File: src/rtl/m_ucode_loader.sv
// m_ucode_loader: writer side of the midgetv microcode store.
// Packs a byte stream into little-endian 48-bit words and writes them at
// consecutive addresses. The core stays held until a load completes cleanly.
// Optional build macro: M_UCODE_LOADER_CHECKSUM_EN adds a trailing XOR
// checksum byte and the CHECK state. Without it, err is tied to 0.
//
// state   | meaning
// IDLE    | after reset, nothing loaded yet
// COLLECT | accepting the bytes of the current word
// WRITE   | one-cycle write strobe for the assembled word
// CHECK   | accepting the trailing checksum byte (checksum build only)
// DONE    | store loaded, core released
// ERR     | checksum mismatch, core held
module m_ucode_loader #(
   parameter int NWORDS = 256
) (
   input  logic        clk,
   input  logic        rst_n,
   input  logic        start,
   input  logic [7:0]  s_dat,
   input  logic        s_valid,
   output logic        s_ready,
   output logic [7:0]  wr_adr,
   output logic [47:0] wr_dat,
   output logic        wr_en,
   output logic        busy,
   output logic        done,
   output logic        err,
   output logic        hold_cpu
);

   typedef enum logic [2:0] {
      S_IDLE    = 3'd0,
      S_COLLECT = 3'd1,
      S_WRITE   = 3'd2,
`ifdef M_UCODE_LOADER_CHECKSUM_EN
      S_CHECK   = 3'd3,
`endif
      S_DONE    = 3'd4,
      S_ERR     = 3'd5
   } state_t;

   localparam logic [7:0] LAST_ADR = 8'(NWORDS - 1);

   state_t      state_q, state_d;
   logic [7:0]  adr_q;
   logic [2:0]  byte_idx_q;
   logic        xfer;
   logic        restart;

   assign xfer    = s_valid && s_ready;
   assign restart = start && (state_q == S_IDLE || state_q == S_DONE || state_q == S_ERR);

`ifdef M_UCODE_LOADER_CHECKSUM_EN
   logic [7:0] xor_q;

   // Running XOR of every word byte; cleared when a new load begins.
   always_ff @(posedge clk or negedge rst_n) begin
      if (!rst_n) begin
         xor_q <= 8'h00;
      end else if (restart) begin
         xor_q <= 8'h00;
      end else if (state_q == S_COLLECT && xfer) begin
         xor_q <= xor_q ^ s_dat;
      end
   end
`endif

   // State register.
   always_ff @(posedge clk or negedge rst_n) begin
      if (!rst_n) begin
         state_q <= S_IDLE;
      end else begin
         state_q <= state_d;
      end
   end

   // Next-state logic; start is only honoured outside an active load.
   always_comb begin
      state_d = state_q;
      case (state_q)
         S_IDLE, S_DONE, S_ERR: begin
            if (start) state_d = S_COLLECT;
         end
         S_COLLECT: begin
            if (xfer && byte_idx_q == 3'd5) state_d = S_WRITE;
         end
         S_WRITE: begin
            if (adr_q == LAST_ADR) begin
`ifdef M_UCODE_LOADER_CHECKSUM_EN
               state_d = S_CHECK;
`else
               state_d = S_DONE;
`endif
            end else begin
               state_d = S_COLLECT;
            end
         end
`ifdef M_UCODE_LOADER_CHECKSUM_EN
         S_CHECK: begin
            if (xfer) state_d = ((xor_q ^ s_dat) == 8'h00) ? S_DONE : S_ERR;
         end
`endif
         default: state_d = S_IDLE;
      endcase
   end

   // Word assembly and address counter; wr_dat keeps its value outside WRITE.
   always_ff @(posedge clk or negedge rst_n) begin
      if (!rst_n) begin
         adr_q      <= 8'h00;
         byte_idx_q <= 3'd0;
         wr_dat     <= 48'h0;
      end else if (restart) begin
         adr_q      <= 8'h00;
         byte_idx_q <= 3'd0;
      end else begin
         if (state_q == S_COLLECT && xfer) begin
            for (int k = 0; k < 6; k++) begin
               if (byte_idx_q == 3'(k)) wr_dat[8*k +: 8] <= s_dat;
            end
            byte_idx_q <= (byte_idx_q == 3'd5) ? 3'd0 : byte_idx_q + 3'd1;
         end
         if (state_q == S_WRITE) adr_q <= adr_q + 8'd1;
      end
   end

   assign wr_adr   = adr_q;
   assign wr_en    = (state_q == S_WRITE);
   assign done     = (state_q == S_DONE);
   assign hold_cpu = (state_q != S_DONE);
`ifdef M_UCODE_LOADER_CHECKSUM_EN
   assign s_ready  = (state_q == S_COLLECT) || (state_q == S_CHECK);
   assign busy     = (state_q == S_COLLECT) || (state_q == S_WRITE) || (state_q == S_CHECK);
   assign err      = (state_q == S_ERR);
`else
   assign s_ready  = (state_q == S_COLLECT);
   assign busy     = (state_q == S_COLLECT) || (state_q == S_WRITE);
   assign err      = 1'b0;
`endif

endmodule

File: config.mk
export PLATFORM = asap7
export DESIGN_NAME = m_ucode_loader
export DESIGN_NICKNAME = d
export VERILOG_FILES = /design/src/rtl/m_ucode_loader.sv
export SDC_FILE = /design/constraint.sdc
export NUM_CORES = 1
export LEC_CHECK = 0
export BUFFER_PORTS_ARGS = -buffer_cell BUFx4_ASAP7_75t_R
export CAP_MARGIN = 30
export CORE_MARGIN = 0.5
export CORE_UTILIZATION = 47
export CORNER = TC
export CTS_CLUSTER_DIAMETER = 20
export DETAILED_ROUTE_END_ITERATION = 8
export PLACE_DENSITY = 0.75
export REMOVE_ABC_BUFFERS = 1
export SYNTH_ARGS = -nofsm -noshare
export SYNTH_HDL_FRONTEND = slang
export SYNTH_SLANG_ARGS = --single-unit
File: constraint.sdc
# times in ps, capacitances in fF
create_clock -name clk -period 396 [get_ports clk]
set_input_delay 118.8 -clock clk [delete_from_list [all_inputs] [get_ports clk]]
set_output_delay 118.8 -clock clk [all_outputs]
set_load 1 [all_outputs]
==> impl_metrics.ini, run 1 <==
[placed_design]
finalWeightedCongestion = 0.535
pre_cts_ws_ps = 54.8
numPortBuffers = 72
dp_hpwl_microns = 608

[finish]
syn2layout_area_growth_pct = 29.4
nNetsFinal = 452
antenna_cells = 0
layout-drive-gt1-share = 0.342

[floorplanning]
die_h_microns = 10.6
die_area_sq_um = 113
start_util = 0.482
ioPinCount = 74
fp.coreArea_sq_um = 90.3
rows = 35
die_x_microns = 10.6

[synth]
synth_top_cell_area_share = 0.539
yosys_warnings = 1
syn_avg_cell_area_sq_um = 0.145
synth.distinct_cells = 30
ys_async_sr_fraction = 1.00
synthTopCellsByArea = DFFASRHQNx1, AND3x1, INVx1
ys.flop_type = DFFASRHQNx1
synth_commonest_cells = DFFASRHQNx1, INVx1, AND3x1
syn_inst = 301
synth-seq-cells = 62
synth_area_sq_um = 43.6
synth.largest_area_cell = DFFASRHQNx1
seq_area_frac_synth = 0.539

[sta]
fin_skew_ps = 5.31
maxSlewHeadroom = 0.522
fin_ws_ps = 18.5
period_minus_slack_ps = 378
rsz0062_at_grt = false
worst_slew_pin_slew_ps = 153
fmax_mhz = 2650
timing.final.crit_share = 0.953
setup_tns_ps = 0
setup_viol = 0
finalHoldViolCount = 0
slew_violations = 0

[routing]
drtAntennaViolNets = 0
viasPerCell = 6.11
drt_iter0_markers = 56
drt_wl_total_microns = 833
drc = 0
first_pass_iters = 3
wl_per_cell_microns = 1.62
vias = 3147

[flow_run]
drv_cap = 0

[setup_path]
cp.required_ps = 277
worstRegToRegCells = 5
critPathMaxFanout = 8
cp-end-kind = output port
path_class = flop to output port
start_kind = flop
cp.arrival_ps = 259

[power_and_ir_drop]
total_power_w = 0.000837
ir_worst_vdd_uv = 4260
power_density_nw_per_um2 = 14900
p_leak_nw = 41.7

[global_routing]
grtUsageTotal = 0.0938
grt_max_degree = 63
grt_pass1_wl_microns = 1330
grt_overflow = 0
grt_pass1_vias = 2833

[clock_tree]
clock_path_buffers = 2
numCtsBuffers = 9
cts_htree_levels = 3
cts.sinks = 62
tritoncts = done
path_clk_slew_ps = 31
cts-root-buf = BUFx2
clk_latency_ps = 61

[hold_path]
hold_depth = 2
hold_path.class = flop to flop

[status]
status = complete, no violations
critical path, cell delays in order (launching register included):
cell and delay, ps:
DFFASRHQNx1 93, INVx3 28, AND3x1 33, OR2x2 21, BUFx4 22
stage by stage:
stage	cell area (sq um)	hold slack (ps)	std cells	utilization
after floorplan	44.6	69.0	349	-
after global placement	54.3	70.0	494	0.601
after detailed placement	54.3	69.9	494	0.601
after CTS	55.9	68.8	510	0.619
after global routing	56.4	71.2	515	0.624
final	56.4	68.5	515	0.624
layer usage:
layer,track usage,wire length [microns],vias up
M4,0.0258,100,41
M3,0.182,408,230
M5,0.0350,31,0
M6,0,0,0
M7,0,0,-
M1,-,-,1188
M2,0.221,293,1688
final cells by class:
cell class | count | area, sq um
Fill cell | 517 | 34.0
Multi-Input combinational cell | 160 | 15.5
Tie cell | 63 | 2.76
Sequential cell | 62 | 23.5
Inverter | 64 | 2.86
Timing Repair Buffer | 80 | 8.05
Tap cell | 70 | 2.04
Clock buffer | 15 | 1.59
Clock inverter | 1 | 0.0875
final timing paths:
| kind | start | endpoint | slack, ps |
|---|---|---|---|
| max in group asynchronous | rst_n | state_q[1] | 276 |
| worst min register to register | wr_dat[45] | wr_dat[45] | 69 |
| worst max register to register | state_q[1] | wr_dat[34] | 77 |
| min in group asynchronous | rst_n | wr_dat[17] | 77 |
| worst min-delay path | wr_dat[45] | wr_dat[45] | 69 |
| worst max-delay path | state_q[0] | busy | 18 |
cell families (layout without fill, tap and decap cells):
group,Yosys count,after routing,synth area share
flops,62,62,0.539
xor+xnor,2,2,0.00736
buf+inv,77,160,0.103
simple gates,100,100,0.216
other cells,2,63,0.00201
compound gates,58,58,0.132
sequential cells by signal, summed over array words and instances, names as in the netlist:
name,count
byte_idx_q,3
state_q,3
wr_adr,8
wr_dat,48
layout by cell type (no fill, tap or decap):
cell	instances
BUFx4	72
INVx1	62
DFFASRHQNx1	62
TIEHIx1	62
AND3x1	41
NAND2x1	19
AO21x2	19
OA21x2	18
AO21x1	17
OR3x1	14
BUFx2	11
AND2x2	8
BUFx3	8
OR4x1	4
AND4x1	3
BUFx10	3
INVx3	2
XNOR2x2	2
NAND2x2	2
OR5x1	2
OA211x2	2
AND5x1	2
OR2x2	1
AND2x4	1
AO22x1	1
AND5x2	1
OAI21x1	1
NOR2x1	1
NOR3x1	1
TIELOx1	1
BUFx8	1
INVx4	1
report_power, final:
part	total (W)	switching, W	internal (W)	leakage (nW)
registers	0.000308	0.0000323	0.000276	10.4
clock network	0.000133	0.0000641	0.0000686	2.01
logic	0.000397	0.000173	0.000223	29.3
what timing repair did:
| action | CTS | global route |
|---|---|---|
| setup buffers | 0 | 5 |
| setup endpoints to repair | 0 | 2 |
| hold buffers | 0 | 0 |
| resized for setup | 0 | 0 |
No activity file was read; power rests on OpenSTA's default activity.
==> inputs of run 2 (changes only) <==
Settings changed: BUFFER_PORTS_ARGS -buffer_cell BUFx4_ASAP7_75t_R to -buffer_cell BUFx2_ASAP7_75t_R.
==> run 2 against run 1 <==
  * Clock skew increased by 0.15 ps
  * Global-route usage increased by 0.21 points
  * Design area decreased by 4.0%
  * Fmax about the same
  * Combinational power decreased by 14%
  * Setup slack improved by 0.17 ps
  * Register-to-register slack improved by 14 ps
  * Hold slack got worse by 0.81 ps
  * Sequential power increased by 2%
  * Largest cell class unchanged
==> impl_metrics.ini, run 2 (same netlist as run 1, synthesis figures left out) <==
[sta]
fin_ws_ps = 18.7
rsz0062_at_grt = false
fin_skew_ps = 5.46
timing.final.crit_share = 0.953
setup_tns_ps = 0
worst_slew_pin_slew_ps = 139
fmax_mhz = 2650
maxSlewHeadroom = 0.566
setup_viol = 0
slew_violations = 0
finalHoldViolCount = 0
period_minus_slack_ps = 377

[routing]
viasPerCell = 6.10
drc = 0
vias = 3133
drt_wl_total_microns = 836
first_pass_iters = 3
wl_per_cell_microns = 1.63
drtAntennaViolNets = 0
drt_iter0_markers = 72

[finish]
finalNonFillerCells = 514
fin_util = 0.599
nFillCells = 547
final_area_sq_um = 54.1
largest-register = wr_dat
antenna_cells = 0
syn2layout_area_growth_pct = 24.2
layout-drive-gt1-share = 0.340
nNetsFinal = 451
largest_reg_flops = 48
mostFrequentLayoutCell = BUFx2
layout_common_cells = BUFx2, INVx1, DFFASRHQNx1, TIEHIx1, AND3x1

[setup_path]
crit_slowest_cell = DFFASRHQNx1
cp.arrival_ps = 259
path_cells = INVx1, AND3x1, INVx1, BUFx2
path_class = flop to output port
path_buf_inv = 3
start_kind = flop
cp.required_ps = 277
cp-end-kind = output port
max_stage_delay_ps = 101
crit_top_cell = INVx1
r2r_slack_ps = 91
crit_family = flip-flops
critPathMaxFanout = 13

[clock_tree]
hold_buffers = 0
clk_latency_ps = 63
cts.sinks = 62
cts-root-buf = BUFx2
path_clk_slew_ps = 39
numCtsBuffers = 9
tritoncts = done
cts_htree_levels = 3
post_cts_resized = 0
clock_path_buffers = 2

[flow_run]
drv_cap = 0

[placed_design]
finalWeightedCongestion = 0.535
place_area_sq_um = 52.2
dpl.cell_count = 494
pre_cts_ws_ps = 59.2
dp_hpwl_microns = 604
numPortBuffers = 72

[power_and_ir_drop]
p_leak_nw = 36.8
ir_worst_vdd_uv = 3720
power_density_nw_per_um2 = 14500

[global_routing]
grtUsagem2 = 0.212
grtUsageTotal = 0.0960
grt_pass1_vias = 2888
grt.m3_usage = 0.193
grt_pass1_wl_microns = 1340
grt_overflow = 0
busiest_layer = M2
use_m4 = 0.0316
grt_max_degree = 63

[floorplanning]
start_util = 0.482
die_x_microns = 10.6
die_area_sq_um = 113
ioPinCount = 74
fp.coreArea_sq_um = 90.3
die_h_microns = 10.6
rows = 35

[hold_path]
hold_path.class = flop to flop

[status]
status = complete, no violations
==> run 2: path summary, 6_finish.rpt <==
kind                          startpoint          to  cells after the start
hold / removal                wr_dat[21]  wr_dat[21]                      2
min in group asynchronous          rst_n  wr_dat[19]                      2
hold reg to reg               wr_dat[21]  wr_dat[21]                      2
setup reg to reg           byte_idx_q[0]   wr_dat[7]                      4
setup / recovery              state_q[2]    hold_cpu                      4
max in group asynchronous          rst_n  state_q[0]                      2
==> run 2: through the flow <==
step	hold slack [ps]	power (W)
CTS	68.0	0.000784
finish	67.7	0.000782
detailed placement	69.7	0.000663
floorplan	69.0	0.000548
global placement	69.9	0.000658
global route	62.4	0.000812
==> run 2: power by group <==
group / switching, W / leakage, nW / internal (W)
sequential: 0.0000385 / 10.4 / 0.000276
clock: 0.0000699 / 1.78 / 0.0000548
combinational: 0.000166 / 24.6 / 0.000177
total: 0.000274 / 36.8 / 0.000508
==> run 2: layout make-up <==
class,count,area (sq um),share of cell area
inverters,64,2.86,0.0528
multi-input cells,160,15.5,0.286
well taps,70,2.04,0.0377
flip-flops and latches,62,23.5,0.434
clock inverters,4,0.335,0.00620
clock buffers,12,1.21,0.0224
tie cells,63,2.76,0.0509
repair buffers,79,5.92,0.109
==> run 2: tightest hold or removal path: stages (launching register included) <==
cell,delay (ps)
DFFASRHQNx1,58
INVx1,11
AO21x1,21
==> run 2: repair_timing <==
action,CTS,global route
hold endpoints to repair,0,0
setup buffers,0,4
endpoints found under the setup margin,0,1
==> run 2: per-layer routing <==
layer | routed length [microns] | part of all wire | vias up
M2 | 291 | 0.35 | 1682
M5 | 31 | 0.037 | 0
M6 | 0 | 0 | 0
M1 | - | - | 1186
M7 | 0 | 0 | -
M4 | 99 | 0.12 | 39
M3 | 414 | 0.50 | 226
